**src/rtl/ctech_lib_sync_pkg.sv**
```systemverilog
// Shared constants and helpers for the multi-stage synchroniser / glitch filter.
package ctech_lib_sync_pkg;

   localparam int SYNC_MIN_STAGES = 2;
   localparam int SYNC_MIN_FILTER = 1;

   // Counter width able to hold 0..f, never narrower than one bit.
   function automatic int sync_cnt_w(input int f);
      int w;
      w = $clog2(f + 1);
      return (w < 1) ? 1 : w;
   endfunction

endpackage

```
**src/rtl/ctech_lib_sync_glitch_filter.sv**
```systemverilog
// One-channel output stage: optional stability filter plus registered rise/fall pulses.
// Filter present only when CTECH_LIB_SYNC_GLITCH_FILTER_EN is defined; otherwise o follows sq.
module ctech_lib_sync_glitch_filter #(
`ifdef CTECH_LIB_SYNC_GLITCH_FILTER_EN
   parameter int   FILTER_CYCLES = 4,
`endif
   parameter logic RST_VAL       = 1'b0
) (
   input  logic i_clk,
   input  logic i_rst,
   input  logic i_sq,
   output logic o_level,
   output logic o_rise,
   output logic o_fall
);

   logic r_level;
   logic r_rise;
   logic r_fall;
   logic w_level_next;

`ifdef CTECH_LIB_SYNC_GLITCH_FILTER_EN
   import ctech_lib_sync_pkg::*;

   localparam int            CW = sync_cnt_w(FILTER_CYCLES);
   localparam logic [CW-1:0] TC = CW'(FILTER_CYCLES - 1);

   logic [CW-1:0] r_cnt;
   logic [CW-1:0] w_cnt_next;

   // Any agreement between sq and o drops the run count, so glitches never accumulate.
   always_comb begin
      w_cnt_next   = '0;
      w_level_next = r_level;
      if (i_sq != r_level) begin
         if (r_cnt == TC) begin
            w_level_next = i_sq;
         end else begin
            w_cnt_next = r_cnt + CW'(1);
         end
      end
   end
`else
   assign w_level_next = i_sq;
`endif

   always_ff @(posedge i_clk) begin
      if (i_rst) begin
         r_level <= RST_VAL;
         r_rise  <= 1'b0;
         r_fall  <= 1'b0;
`ifdef CTECH_LIB_SYNC_GLITCH_FILTER_EN
         r_cnt   <= '0;
`endif
      end else begin
         r_level <= w_level_next;
         r_rise  <= ~r_level & w_level_next;
         r_fall  <= r_level & ~w_level_next;
`ifdef CTECH_LIB_SYNC_GLITCH_FILTER_EN
         r_cnt   <= w_cnt_next;
`endif
      end
   end

   assign o_level = r_level;
   assign o_rise  = r_rise;
   assign o_fall  = r_fall;

endmodule

```
**src/rtl/ctech_lib_sync_filter.sv**
```systemverilog
// Multi-stage synchroniser for asynchronous level inputs with per-channel edge pulses.
// Optional glitch filter enabled by defining CTECH_LIB_SYNC_GLITCH_FILTER_EN.
module ctech_lib_sync_filter
   import ctech_lib_sync_pkg::*;
#(
   parameter int               WIDTH         = 1,
   parameter int               STAGES        = 2,
   parameter int               FILTER_CYCLES = 4,
   parameter logic [WIDTH-1:0] RST_VAL       = '0
) (
   input  logic             clk,
   input  logic             rst,
   input  logic [WIDTH-1:0] d,
   output logic [WIDTH-1:0] o,
   output logic [WIDTH-1:0] rise,
   output logic [WIDTH-1:0] fall
);

   if (STAGES < SYNC_MIN_STAGES) begin : g_bad_stages
      $error("ctech_lib_sync_filter: STAGES=%0d, needs at least %0d", STAGES, SYNC_MIN_STAGES);
   end

`ifdef CTECH_LIB_SYNC_GLITCH_FILTER_EN
   if (FILTER_CYCLES < SYNC_MIN_FILTER) begin : g_bad_filter
      $error("ctech_lib_sync_filter: FILTER_CYCLES=%0d, needs at least %0d", FILTER_CYCLES, SYNC_MIN_FILTER);
   end
`else
   // Harmless here since the filter is compiled out, but likely a misconfiguration.
   if (FILTER_CYCLES < SYNC_MIN_FILTER) begin : g_odd_filter
      $warning("ctech_lib_sync_filter: FILTER_CYCLES=%0d ignored, filter compiled out", FILTER_CYCLES);
   end
`endif

   logic [STAGES-1:0][WIDTH-1:0] r_sync;
   logic [WIDTH-1:0]             w_sq;

   always_ff @(posedge clk) begin
      if (rst) begin
         r_sync <= {STAGES{RST_VAL}};
      end else begin
         r_sync[0] <= d;
         for (int k = 1; k < STAGES; k++) begin
            r_sync[k] <= r_sync[k-1];
         end
      end
   end

   assign w_sq = r_sync[STAGES-1];

   for (genvar g = 0; g < WIDTH; g++) begin : g_chan
      ctech_lib_sync_glitch_filter #(
`ifdef CTECH_LIB_SYNC_GLITCH_FILTER_EN
         .FILTER_CYCLES (FILTER_CYCLES),
`endif
         .RST_VAL       (RST_VAL[g])
      ) u_filter (
         .i_clk   (clk),
         .i_rst   (rst),
         .i_sq    (w_sq[g]),
         .o_level (o[g]),
         .o_rise  (rise[g]),
         .o_fall  (fall[g])
      );
   end

endmodule
```
**config.mk**
```make
export PLATFORM = asap7
export DESIGN_NAME = ctech_lib_sync_filter
export DESIGN_NICKNAME = d
export VERILOG_FILES = /design/src/rtl/ctech_lib_sync_pkg.sv /design/src/rtl/ctech_lib_sync_glitch_filter.sv /design/src/rtl/ctech_lib_sync_filter.sv
export SDC_FILE = /design/constraint.sdc
export NUM_CORES = 1
export LEC_CHECK = 0
export ABC_AREA = 0
export CORE_AREA = 1 1 5.1 5.3
export CORNER = WC
export CTS_CLUSTER_SIZE = 28
export DETAILED_ROUTE_END_ITERATION = 8
export DIE_AREA = 0 0 6.1 6.3
export DONT_BUFFER_PORTS = 1
export HOLD_SLACK_MARGIN = 6.0
export PLACE_DENSITY_LB_ADDON = 0.2
export SYNTH_ARGS = -nofsm -noshare
export SYNTH_HDL_FRONTEND = slang
export SYNTH_SLANG_ARGS = --single-unit
```
**constraint.sdc**
```tcl
# times in ps, capacitances in fF
create_clock -name clk -period 450 [get_ports clk]
set_input_delay 45 -clock clk [delete_from_list [all_inputs] [get_ports clk]]
set_output_delay 45 -clock clk [all_outputs]
set_load 1 [all_outputs]
```
==> results.rst, run 1 <==
.. list-table::
   :header-rows: 1

   * - Metric
     - Value
   * - Count of inserted antenna diode cells
     - 0
   * - Routed len/inst
     - 0.560 um
   * - Buffer count from post-CTS setup fixing
     - 0
   * - Vias per Instance
     - 2.46
   * - Largest stage delay on the critical path
     - 97 ps
   * - Global-route wire length before repair
     - 49 um
   * - Area Overhead vs Synth
     - 58.1%
   * - Number of buffers created by CTS
     - 3
   * - CP Data Arrival Time
     - 168 ps
   * - Total track usage
     - 1.23%
   * - Floorplan die height
     - 6.30 um
   * - Residual DRC count
     - 0
   * - Remaining max-slew budget at the tightest pin
     - 80.1%
   * - Area of the die
     - 38.4 sq um
   * - Detail Route M3 WL
     - 9 um
   * - Post-detailed-routing wire length
     - 28 um
   * - Type of origin of the critical path
     - register
   * - Count of fill cells added during filler insertion
     - 81
   * - Cts repair resizes
     - 0
   * - Max Root-Sink Buffers
     - 2
   * - Initial Util
     - 13.8%
   * - Startpoint of the lowest-slack register-to-register path
     - g_chan[0].u_filter.o_level
   * - Final net count
     - 24
   * - Worst path required time
     - 405 ps
   * - Sequential Area
     - 1.46 sq um
   * - Max Fclk
     - 4690 MHz
   * - Crit path time final
     - 213 ps
   * - Reg-to-Reg End
     - g_chan[0].u_filter.o_fall
   * - Worst Setup Path Type
     - reg -> out
   * - Worst-skew pair later-pin latency
     - 52 ps
   * - Count of input and output buffers
     - 0
   * - Global placer's final weighted congestion
     - 0.462
   * - Count of TritonRoute iterations in the first routing pass
     - 1
   * - M4 wire len
     - 5 um
   * - Maximum level of the CTS H-tree
     - 1
   * - Transition time at the pin with the least slew margin
     - 63.8 ps
   * - Area inside the core boundary
     - 16.4 sq um
   * - Total number of vias
     - 123
   * - Maximum number of pins on one net before global-route repair
     - 4
   * - Crit path buffers/inverters
     - 1
   * - Depth of the worst register-to-register path
     - 2
   * - Total setup violations reported at the end of the flow
     - 0
   * - Footprint of the multi-input gates
     - 0.569 sq um
   * - Unique masters post-synth
     - 9
   * - M2 routed wirelength after detailed routing
     - 12 um
   * - CTS Hold Buffers Added
     - 2
   * - Kind of cell with the highest combined delay on the critical path
     - flip-flops
   * - Setup_tns
     - 0 ps
   * - Count of nets left with antenna violations after detail routing
     - 0
   * - Category of the worst setup path capture point
     - output pin
   * - Stages on worst setup path
     - 1
   * - Vias in the first global route
     - 127
   * - Mapped Nets
     - 17
   * - Cell count after synthesis
     - 14
   * - Number of top-level design ports
     - 6
   * - Fraction of the cycle the final worst path needs
     - 47.3%
   * - Slack of the worst reg-to-reg path
     - 274 ps
   * - Max-slew violation count
     - 0
   * - Worst Hold Class
     - in -> reg
   * - Initial DRC count
     - 0
   * - Final hold violations
     - 0
   * - Setup crit end
     - o
   * - Static leakage
     - 36.0 nW
   * - Ordered list of cells on the worst path
     - INVx4
   * - Number of register bits inferred by synthesis
     - 5
   * - Post-CTS clock slew at the launch and capture registers of the worst setup and hold paths
     - 18 ps
   * - Layout Skew
     - 2.53 ps
   * - Crit path max fanout
     - 2
   * - Setup repair after global routing missed its margin
     - no
   * - Post-synthesis average cell area
     - 0.161 sq um
   * - Slowest library cell on the worst path
     - DFFHQNx1_ASAP7_75t_R
   * - Ratio of total power to cell area
     - 6420 mW/mm^2
   * - Total standard cell area after synthesis
     - 2.26 sq um
   * - Max cap viols
     - 0
   * - Die W
     - 6.10 um
   * - Share of post-route cells with drive strength above 1
     - 60.0%
   * - Portion of the post-synthesis area used by sequential elements
     - 64.5%
   * - Setup ws final
     - 237 ps
   * - Total congestion overflow after global routing
     - 0
   * - Num rows
     - 15
   * - Number of clock sinks seen by CTS
     - 5
   * - Count of warnings emitted by yosys
     - 1
   * - Start point of the critical path
     - g_chan[0].u_filter.o_level
   * - Pre-CTS setup slack
     - 269 ps
   * - Sum of net half-perimeters after detailed placement
     - 24.4 um
   * - Master cell of the clock root buffer
     - BUFx2_ASAP7_75t_R
   * - Clock tree from TritonCTS
     - built
   * - Peak VDD IR
     - 0.987 mV
   * - Status
     - finished clean
-- layer usage --
layer  GRT usage [%]  up-vias  part of all wire, %
M1                 -       50                    -
M2              1.84       58                   43
M6                 0        0                    0
M4              2.29        5                   18
M7                 0        -                    0
M3              1.63       10                   32
M5             0.653        0                  3.6
-- stage by stage --
step	std cells	utilization, %	instance area, sq um	power (mW)	hold WS, ps
after floorplan	14	-	2.26	0.0118	37.8
after global placement	44	19.1	3.13	0.0119	38.9
after detailed placement	44	19.1	3.13	0.0119	38.5
after CTS	50	21.8	3.57	0.0231	16.2
after global routing	50	21.8	3.57	0.0237	16.4
final	50	21.8	3.57	0.0229	17.0
-- worst min path at each step --
stage	startpoint	endpoint	slack (ps)	depth (start not counted)
after floorplan	rst	w_sq	38	1
after global placement	rst	w_sq	39	1
after detailed placement	rst	w_sq	38	1
after CTS	rst	w_sq	16	2
after global routing	rst	w_sq	16	2
final	rst	w_sq	17	2
-- placed cells by master (no fill, tap or decap) --
cell type	synthesis	routed
BUFx2_ASAP7_75t_R	0	6
DFFHQNx1_ASAP7_75t_R	5	5
INVx1_ASAP7_75t_R	2	2
INVx4_ASAP7_75t_R	1	1
NOR2x2_ASAP7_75t_R	1	1
INVx2_ASAP7_75t_R	1	1
AND2x2_ASAP7_75t_R	1	1
NOR2x1_ASAP7_75t_R	1	1
AND3x2_ASAP7_75t_R	1	1
AND2x4_ASAP7_75t_R	1	1
-- cell families (layout without fill, tap and decap cells) --
logic type    Yosys count  after routing  share of synthesized area [%]
buf+inv                 4             10                           10.3
flops                   5              5                           64.5
simple gates            5              5                           25.2
-- state kept, by name, indices dropped and copies added, names as in the netlist --
| signal | count |
|---|---|
| g_chan.u_filter.o_fall | 1 |
| g_chan.u_filter.o_rise | 1 |
| g_chan.u_filter.o_level | 1 |
| r_sync | 1 |
| w_sq | 1 |
-- final cells by class --
class | count | share of cell area, %
clock buffers | 4 | 8.16
inverters | 4 | 6.53
multi-input cells | 5 | 15.9
flip-flops and latches | 5 | 40.8
well taps | 30 | 24.5
repair buffers | 2 | 4.08
-- synthesized netlist by cell type (all sizes together) --
cell | n | area [sq um]
AND2 | 2 | 0.233
AND3 | 1 | 0.102
DFFHQN | 5 | 1.46
NOR2 | 2 | 0.233
INV | 4 | 0.233
-- power by group --
| part | internal (mW) | leakage, nW | switching (mW) |
|---|---|---|---|
| Sequential | 0.0108 | 13.3 | 0.000220 |
| Clock | 0.00691 | 3.77 | 0.00404 |
| Combinational | 0.000517 | 18.9 | 0.000451 |
Note: power is estimated with default switching activity, not from simulation.
==> run 2: changes to the inputs <==
Clock period 450 ps to 170 ps, I/O delays scaled along.
==> run 2 against run 1 <==
Effect of this change:
- the flow now finishes with violations (negative setup slack)
- count of clock-buffer cells in the layout unchanged
- worst setup slack got worse by 270 ps
- utilization increased by 3.1 points
- total power increased to 2.7 times the previous value
- die area unchanged
- clock skew decreased by 0.69 ps
- critical path depth increased by 1
- sequential cell count unchanged
- critical path type unchanged
- critical endpoint unchanged
==> results.rst, run 2 (synthesized netlist as in run 1, its figures left out) <==
.. list-table::
   :header-rows: 1

   * - Metric
     - Value
   * - Area of the die
     - 38.4 sq um (unchanged)
   * - Number of top-level design ports
     - 6 (unchanged)
   * - Max-slew violation count
     - 0 (unchanged)
   * - Floorplan die height
     - 6.30 um (unchanged)
   * - Maximum number of pins on one net before global-route repair
     - 4 (unchanged)
   * - Worst Hold Class
     - in -> reg
   * - Ratio of total power to cell area
     - 15200 mW/mm^2 (+140%)
   * - Num rows
     - 15 (unchanged)
   * - Total power of the final layout
     - 0.0622 mW (+170%)
   * - Worst-skew pair later-pin latency
     - 52 ps (about the same)
   * - Routed len/inst
     - 0.554 um (-1.1%)
   * - Area inside the core boundary
     - 16.4 sq um (unchanged)
   * - Commonest cells after routing, fill and taps aside
     - 11 x BUFx2_ASAP7_75t_R, 5 x DFFHQNx1_ASAP7_75t_R, 2 x INVx1_ASAP7_75t_R
   * - Fraction of the cycle the final worst path needs
     - 120%
   * - Number of buffers created by CTS
     - 3 (unchanged)
   * - Setup_tns
     - -63.7 ps (-63.7 ps)
   * - Die W
     - 6.10 um (unchanged)
   * - Peak VDD IR
     - 3.26 mV (+230%)
   * - Total setup violations reported at the end of the flow
     - 3 (+3)
   * - Post-detailed-routing wire length
     - 31 um (+11%)
   * - Final hold violations
     - 0 (unchanged)
   * - Max cap viols
     - 0 (unchanged)
   * - Failing checks
     - negative setup slack
   * - Crit path max fanout
     - 2 (unchanged)
   * - Total number of vias
     - 140 (+14%)
   * - Final net count
     - 30 (+25%)
   * - Footprint of the multi-input gates
     - 0.569 sq um (unchanged)
   * - Pre-CTS setup slack
     - -7.07 ps (-276 ps)
   * - Global-route wire length before repair
     - 59 um (+20%)
   * - Count of input and output buffers
     - 0 (unchanged)
   * - Vias in the first global route
     - 163 (+28%)
   * - Setup repair after global routing missed its margin
     - yes
   * - Max Root-Sink Buffers
     - 2 (unchanged)
   * - Sequential Area
     - 1.46 sq um (unchanged)
   * - Sum of net half-perimeters after detailed placement
     - 23.4 um (-4.1%)
   * - Count of fill cells added during filler insertion
     - 81 (unchanged)
   * - Count of inserted antenna diode cells
     - 0 (unchanged)
   * - Leading cell type in the layout, fill and taps excluded
     - BUFx2_ASAP7_75t_R
   * - Residual DRC count
     - 0 (unchanged)
   * - Initial DRC count
     - 2 (+2)
   * - Post-CTS clock slew at the launch and capture registers of the worst setup and hold paths
     - 18 ps (about the same)
   * - Number of clock sinks seen by CTS
     - 5 (unchanged)
   * - Status
     - complete, but fails checks
   * - Share of post-route cells with drive strength above 1
     - 69.2% (+9.2 points)
   * - Master cell of the clock root buffer
     - BUFx2_ASAP7_75t_R
   * - Number of non-filler instances in the completed layout
     - 56 (+12%)
   * - Count of TritonRoute iterations in the first routing pass
     - 2 (+1)
   * - Category of the worst setup path capture point
     - output pin
   * - Vias per Instance
     - 2.50 (+1.6%)
   * - Crit path time final
     - 205 ps
   * - CP Data Arrival Time
     - 188 ps (+19 ps)
   * - Worst Setup Path Type
     - reg -> out
   * - Placed Cells incl. Taps
     - 45 (+2.3%)
   * - Remaining max-slew budget at the tightest pin
     - 82.2% (+2.1 points)
   * - Type of origin of the critical path
     - register
   * - Transition time at the pin with the least slew margin
     - 57.1 ps (-6.78 ps)
   * - Setup ws final
     - -34.5 ps (-271 ps)
   * - Max Fclk
     - 4890 MHz
   * - Initial Util
     - 13.8% (unchanged)
   * - Count of nets left with antenna violations after detail routing
     - 0 (unchanged)
   * - Worst hold slack
     - 13.0 ps (-4.01 ps)
   * - Global placer's final weighted congestion
     - 0.458 (-0.84%)
   * - Area Overhead vs Synth
     - 80.6%
   * - Maximum level of the CTS H-tree
     - 1 (unchanged)
   * - Static leakage
     - 49.2 nW (+37%)
   * - Worst path required time
     - 153 ps (-252 ps)
   * - Clock tree from TritonCTS
     - built
   * - Total track usage
     - 1.46% (+0.23 points)
   * - Layout Skew
     - 1.84 ps (-0.691 ps)
   * - Total congestion overflow after global routing
     - 0 (unchanged)
run 2: repair_timing:
item	in CTS	in global routing
endpoints found under the setup margin	2	4
hold buffers	5	0
setup buffers	2	0
resized for setup	2	0
endpoints found under the hold margin	5	0
run 2: metal layers:
| metal | up-vias | wire length (um) | global-route usage [%] | share of wire [%] |
|---|---|---|---|---|
| M7 | - | 0 | 0 | 0 |
| M6 | 0 | 0 | 0 | 0 |
| M5 | 0 | 0 | 0.653 | 0 |
| M4 | 1 | 8 | 2.98 | 26 |
| M3 | 12 | 12 | 2.20 | 39 |
| M2 | 65 | 11 | 1.74 | 35 |
| M1 | 62 | - | - | - |
run 2: path summary, 6_finish.rpt:
check                                   from  cells after the start  slack [ps]                    endpoint
setup / recovery  g_chan[0].u_filter.o_level                      2         -35                           o
hold / removal                           rst                      3          13  g_chan[0].u_filter.o_level
setup reg to reg  g_chan[0].u_filter.o_level                      3         -25   g_chan[0].u_filter.o_fall
hold reg to reg                         w_sq                      1          88  g_chan[0].u_filter.o_level
run 2: final cells by class:
class	instances	area share (%)
sequential	5	35.7
tap	30	21.4
timing repair buffer	8	16.1
multi-input combinational	5	13.9
clock buffer	4	7.14
inverter	4	5.71
run 2: per-stage QoR:
step / area (sq um) / util, %
finish: 4.08 / 24.9
global route: 4.08 / 24.9
CTS: 4.08 / 24.9
detailed placement: 3.21 / 19.6
global placement: 3.21 / 19.6
floorplan: 2.26 / -
run 2: power breakdown:
part           internal (mW)  total (mW)  leakage, nW  switching (mW)
logic                0.00251     0.00410         32.1         0.00156
registers             0.0285      0.0290         13.3        0.000564
clock network         0.0183      0.0291         3.77          0.0108
total                 0.0493      0.0622         49.2          0.0129
run 2: critical path, stage by stage (launching register included):
cell and delay (ps):
DFFHQNx1_ASAP7_75t_R 93, INVx4_ASAP7_75t_R 18, BUFx6f_ASAP7_75t_R 24
==> run 3: changes to the inputs <==
Settings changed: SYNTH_HIERARCHICAL from default to 1, SYNTH_MINIMUM_KEEP_SIZE from default to 0.
==> run 3 against run 2 <==
Effect of this change:
- via count is 3.6% higher
- synthesized area is 1.9% higher
- critical path type unchanged
- clock skew is 0.18 ps higher
- the run still ends with negative setup slack unresolved
- total power is 0.57% lower
- combinational power is 6.1% lower
- utilization is 0.89 points lower
- largest power group unchanged
- non-clock buffer count is 2 lower
- design area is 3.6% lower
- die area stayed put
- cell count is 1.8% higher
- critical path depth stayed put
==> results.rst, run 3 <==
.. list-table::
   :header-rows: 1

   * - Metric
     - Value
   * - Post-synthesis cell type with the largest combined area
     - DFFHQNx1_ASAP7_75t_R
   * - Post-DP Area
     - 3.25 sq um (+1.4%)
   * - Total congestion overflow after global routing
     - 0 (unchanged)
   * - Final hold violations
     - 0 (unchanged)
   * - CP Data Arrival Time
     - 176 ps (-11 ps)
   * - Area of the die
     - 38.4 sq um (unchanged)
   * - Vias in the first global route
     - 176 (+8.0%)
   * - Global-route wire length before repair
     - 58 um (-1.7%)
   * - Largest stage delay on the critical path
     - 79 ps (-14 ps)
   * - Count of input and output buffers
     - 0 (unchanged)
   * - Commonest cells after routing, fill and taps aside
     - 9 x BUFx2_ASAP7_75t_R, 5 x DFFHQNx1_ASAP7_75t_R, 4 x INVx1_ASAP7_75t_R
   * - Max Fclk
     - 5170 MHz (+5.7%)
   * - Worst-skew pair later-pin latency
     - 52 ps (about the same)
   * - Master cell of the clock root buffer
     - BUFx2_ASAP7_75t_R
   * - Unique masters post-synth
     - 8 (-1)
   * - Layout Skew
     - 2.02 ps (+0.184 ps)
   * - Post-detailed-routing wire length
     - 31 um (unchanged)
   * - Async SR Flop Fraction
     - 0% (unchanged)
   * - Setup repair after global routing missed its margin
     - yes
   * - Count of warnings emitted by yosys
     - 33 (+32)
   * - Worst hold slack
     - 9.35 ps (-3.64 ps)
   * - Routed len/inst
     - 0.544 um (-1.8%)
   * - Number of register bits inferred by synthesis
     - 5 (unchanged)
   * - Area Overhead vs Synth
     - 70.9%
   * - Dominant register cell in the synthesized netlist
     - DFFHQNx1_ASAP7_75t_R
   * - Ratio of total power to cell area
     - 15700 mW/mm^2 (+3.1%)
   * - Final core occ
     - 24.0% (-0.89 points)
   * - Floorplan die height
     - 6.30 um (unchanged)
   * - Initial Util
     - 14.0% (+0.27 points)
   * - Total standard cell area after synthesis
     - 2.30 sq um (+1.9%)
   * - Count of fill cells added during filler insertion
     - 88 (+8.6%)
   * - Fraction of the cycle the final worst path needs
     - 114% (-6.5 points)
   * - Synth cell count leaders
     - 5 x DFFHQNx1_ASAP7_75t_R, 5 x INVx1_ASAP7_75t_R, 2 x INVx2_ASAP7_75t_R
   * - Area of all placed cells without fillers
     - 3.94 sq um (-3.6%)
   * - Mapped Nets
     - 20 (+3)
   * - M3 track utilization from global routing
     - 2.12% (-0.081 points)
   * - Failing checks
     - negative setup slack
   * - Final net count
     - 31 (+3.3%)
   * - Worst path required time
     - 153 ps (about the same)
   * - Number of clock sinks seen by CTS
     - 5 (unchanged)
   * - Remaining max-slew budget at the tightest pin
     - 88.7% (+6.5 points)
   * - Num rows
     - 15 (unchanged)
   * - Global routing's busiest layer
     - M4
   * - Max-slew violation count
     - 0 (unchanged)
   * - Number of top-level design ports
     - 6 (unchanged)
   * - Total setup violations reported at the end of the flow
     - 2 (-1)
   * - Portion of the post-synthesis area used by sequential elements
     - 63.3% (-1.2 points)
   * - Share of post-route cells with drive strength above 1
     - 59.3% (-10 points)
   * - Global-route M2 utilization
     - 1.74% (-0.0018 points)
   * - Status
     - complete, but fails checks
   * - Static leakage
     - 41.5 nW (-16%)
   * - Worst Hold Class
     - in -> reg
   * - Vias per Instance
     - 2.54 (+1.8%)
   * - Peak VDD IR
     - 2.98 mV (-8.6%)
   * - Leading cell type in the layout, fill and taps excluded
     - BUFx2_ASAP7_75t_R
   * - Post-CTS clock slew at the launch and capture registers of the worst setup and hold paths
     - 18 ps (about the same)
   * - Post-synthesis average cell area
     - 0.136 sq um (-16%)
   * - Initial DRC count
     - 2 (unchanged)
   * - Number of buffers created by CTS
     - 3 (unchanged)
   * - Ordered list of cells on the worst path
     - BUFx3, INVx2
   * - Crit path time final
     - 193 ps (-11.1 ps)
   * - Crit path buffers/inverters
     - 2 (unchanged)
   * - Max cap viols
     - 0 (unchanged)
   * - Count of TritonRoute iterations in the first routing pass
     - 2 (unchanged)
   * - Top area cells in the synthesized netlist
     - DFFHQNx1_ASAP7_75t_R 63%, INVx1_ASAP7_75t_R 9.5%, AND2x4_ASAP7_75t_R 6.3%, INVx2_ASAP7_75t_R 5.1%, AND3x2_ASAP7_75t_R 4.4%
   * - Slowest library cell on the worst path
     - DFFHQNx1_ASAP7_75t_R
   * - Area inside the core boundary
     - 16.4 sq um (unchanged)
   * - Count of nets left with antenna violations after detail routing
     - 0 (unchanged)
   * - Residual DRC count
     - 0 (unchanged)
   * - GR M4 Demand/Resource
     - 3.21% (+0.23 points)
   * - Transition time at the pin with the least slew margin
     - 36.1 ps (-20.9 ps)
   * - Count of inserted antenna diode cells
     - 0 (unchanged)
   * - Cell count after synthesis
     - 17 (+3)
   * - Worst Setup Path Type
     - reg -> out
   * - Max Root-Sink Buffers
     - 2 (unchanged)
   * - Category of the worst setup path capture point
     - output pin
   * - Sum of net half-perimeters after detailed placement
     - 23.4 um (unchanged)
   * - Die W
     - 6.10 um (unchanged)
   * - Type of origin of the critical path
     - register
   * - Clock tree from TritonCTS
     - built
   * - Global placer's final weighted congestion
     - 0.473 (+3.3%)
   * - Total track usage
     - 1.48% (+0.019 points)
   * - Crit path max fanout
     - 2 (unchanged)
   * - Maximum number of pins on one net before global-route repair
     - 5 (+1)
   * - Setup ws final
     - -23.4 ps (+11.1 ps)
   * - Kind of cell with the highest combined delay on the critical path
     - flip-flops
   * - Maximum level of the CTS H-tree
     - 1 (unchanged)
   * - Synth top area share
     - 63.3% (-1.2 points)
   * - Total number of vias
     - 145 (+3.6%)
run 3: cell types whose count changed after synthesis, sizes merged:
cell  delta
INV      +3
NOR2     -1
OR3      +1
run 3: cell type report:
cell class                 count  area [sq um]  area share (%)
inverter                       7         0.350            8.89
multi-input combinational      5         0.510            13.0
sequential                     5          1.46            37.0
timing repair buffer           6         0.452            11.5
tap                           30         0.875            22.2
clock buffer                   4         0.292            7.41
run 3: timing repair:
action	CTS	global route
hold buffers	4	0
resized for setup	2	0
endpoints found under the hold margin	5	0
setup endpoints to repair	2	4
setup buffers	1	0
cloned	0	0
run 3: path summary, 6_finish.rpt:
path	from	end	slack [ps]	cells past startpoint
worst max-delay path	g_chan[0].u_filter/o_level	o	-23	2
worst min register to register	w_sq	g_chan[0].u_filter/o_rise	92	2
worst min-delay path	rst	g_chan[0].u_filter/o_fall	9	3
worst max register to register	g_chan[0].u_filter/o_level	g_chan[0].u_filter/o_fall	-20	3
run 3: metal layers:
metal / up-vias / routed length (um)
M1: 65 / -
M2: 69 / 11
M3: 10 / 12
M4: 1 / 6
M5: 0 / 0
M6: 0 / 0
M7: - / 0
run 3: per-stage QoR:
step | setup TNS [ps] | instances | setup WS, ps | power [mW]
floorplan | -2.96 | 17 | -2.96 | 0.0313
global placement | -5.10 | 48 | -5.10 | 0.0316
detailed placement | -5.89 | 48 | -5.89 | 0.0316
CTS | -45.5 | 57 | -25.2 | 0.0622
global route | -65.6 | 57 | -32.6 | 0.0639
finish | -43.8 | 57 | -23.4 | 0.0619
run 3: cell families after synthesis:
| family | after synthesis | share of synthesized area, % |
|---|---|---|
| simple gates | 5 | 22.2 |
| flops | 5 | 63.3 |
| buf+inv | 7 | 14.6 |
run 3: tightest hold or removal path: stages:
cell and delay [ps]:
BUFx2_ASAP7_75t_R 26, OR3x1_ASAP7_75t_R 28, INVx2_ASAP7_75t_R 9
run 3: power breakdown:
part           switching (mW)  total (mW)  internal, mW
Combinational         0.00162     0.00385       0.00221
Clock                  0.0109      0.0292        0.0183
Sequential           0.000318      0.0288        0.0284
Total                  0.0129      0.0619        0.0490
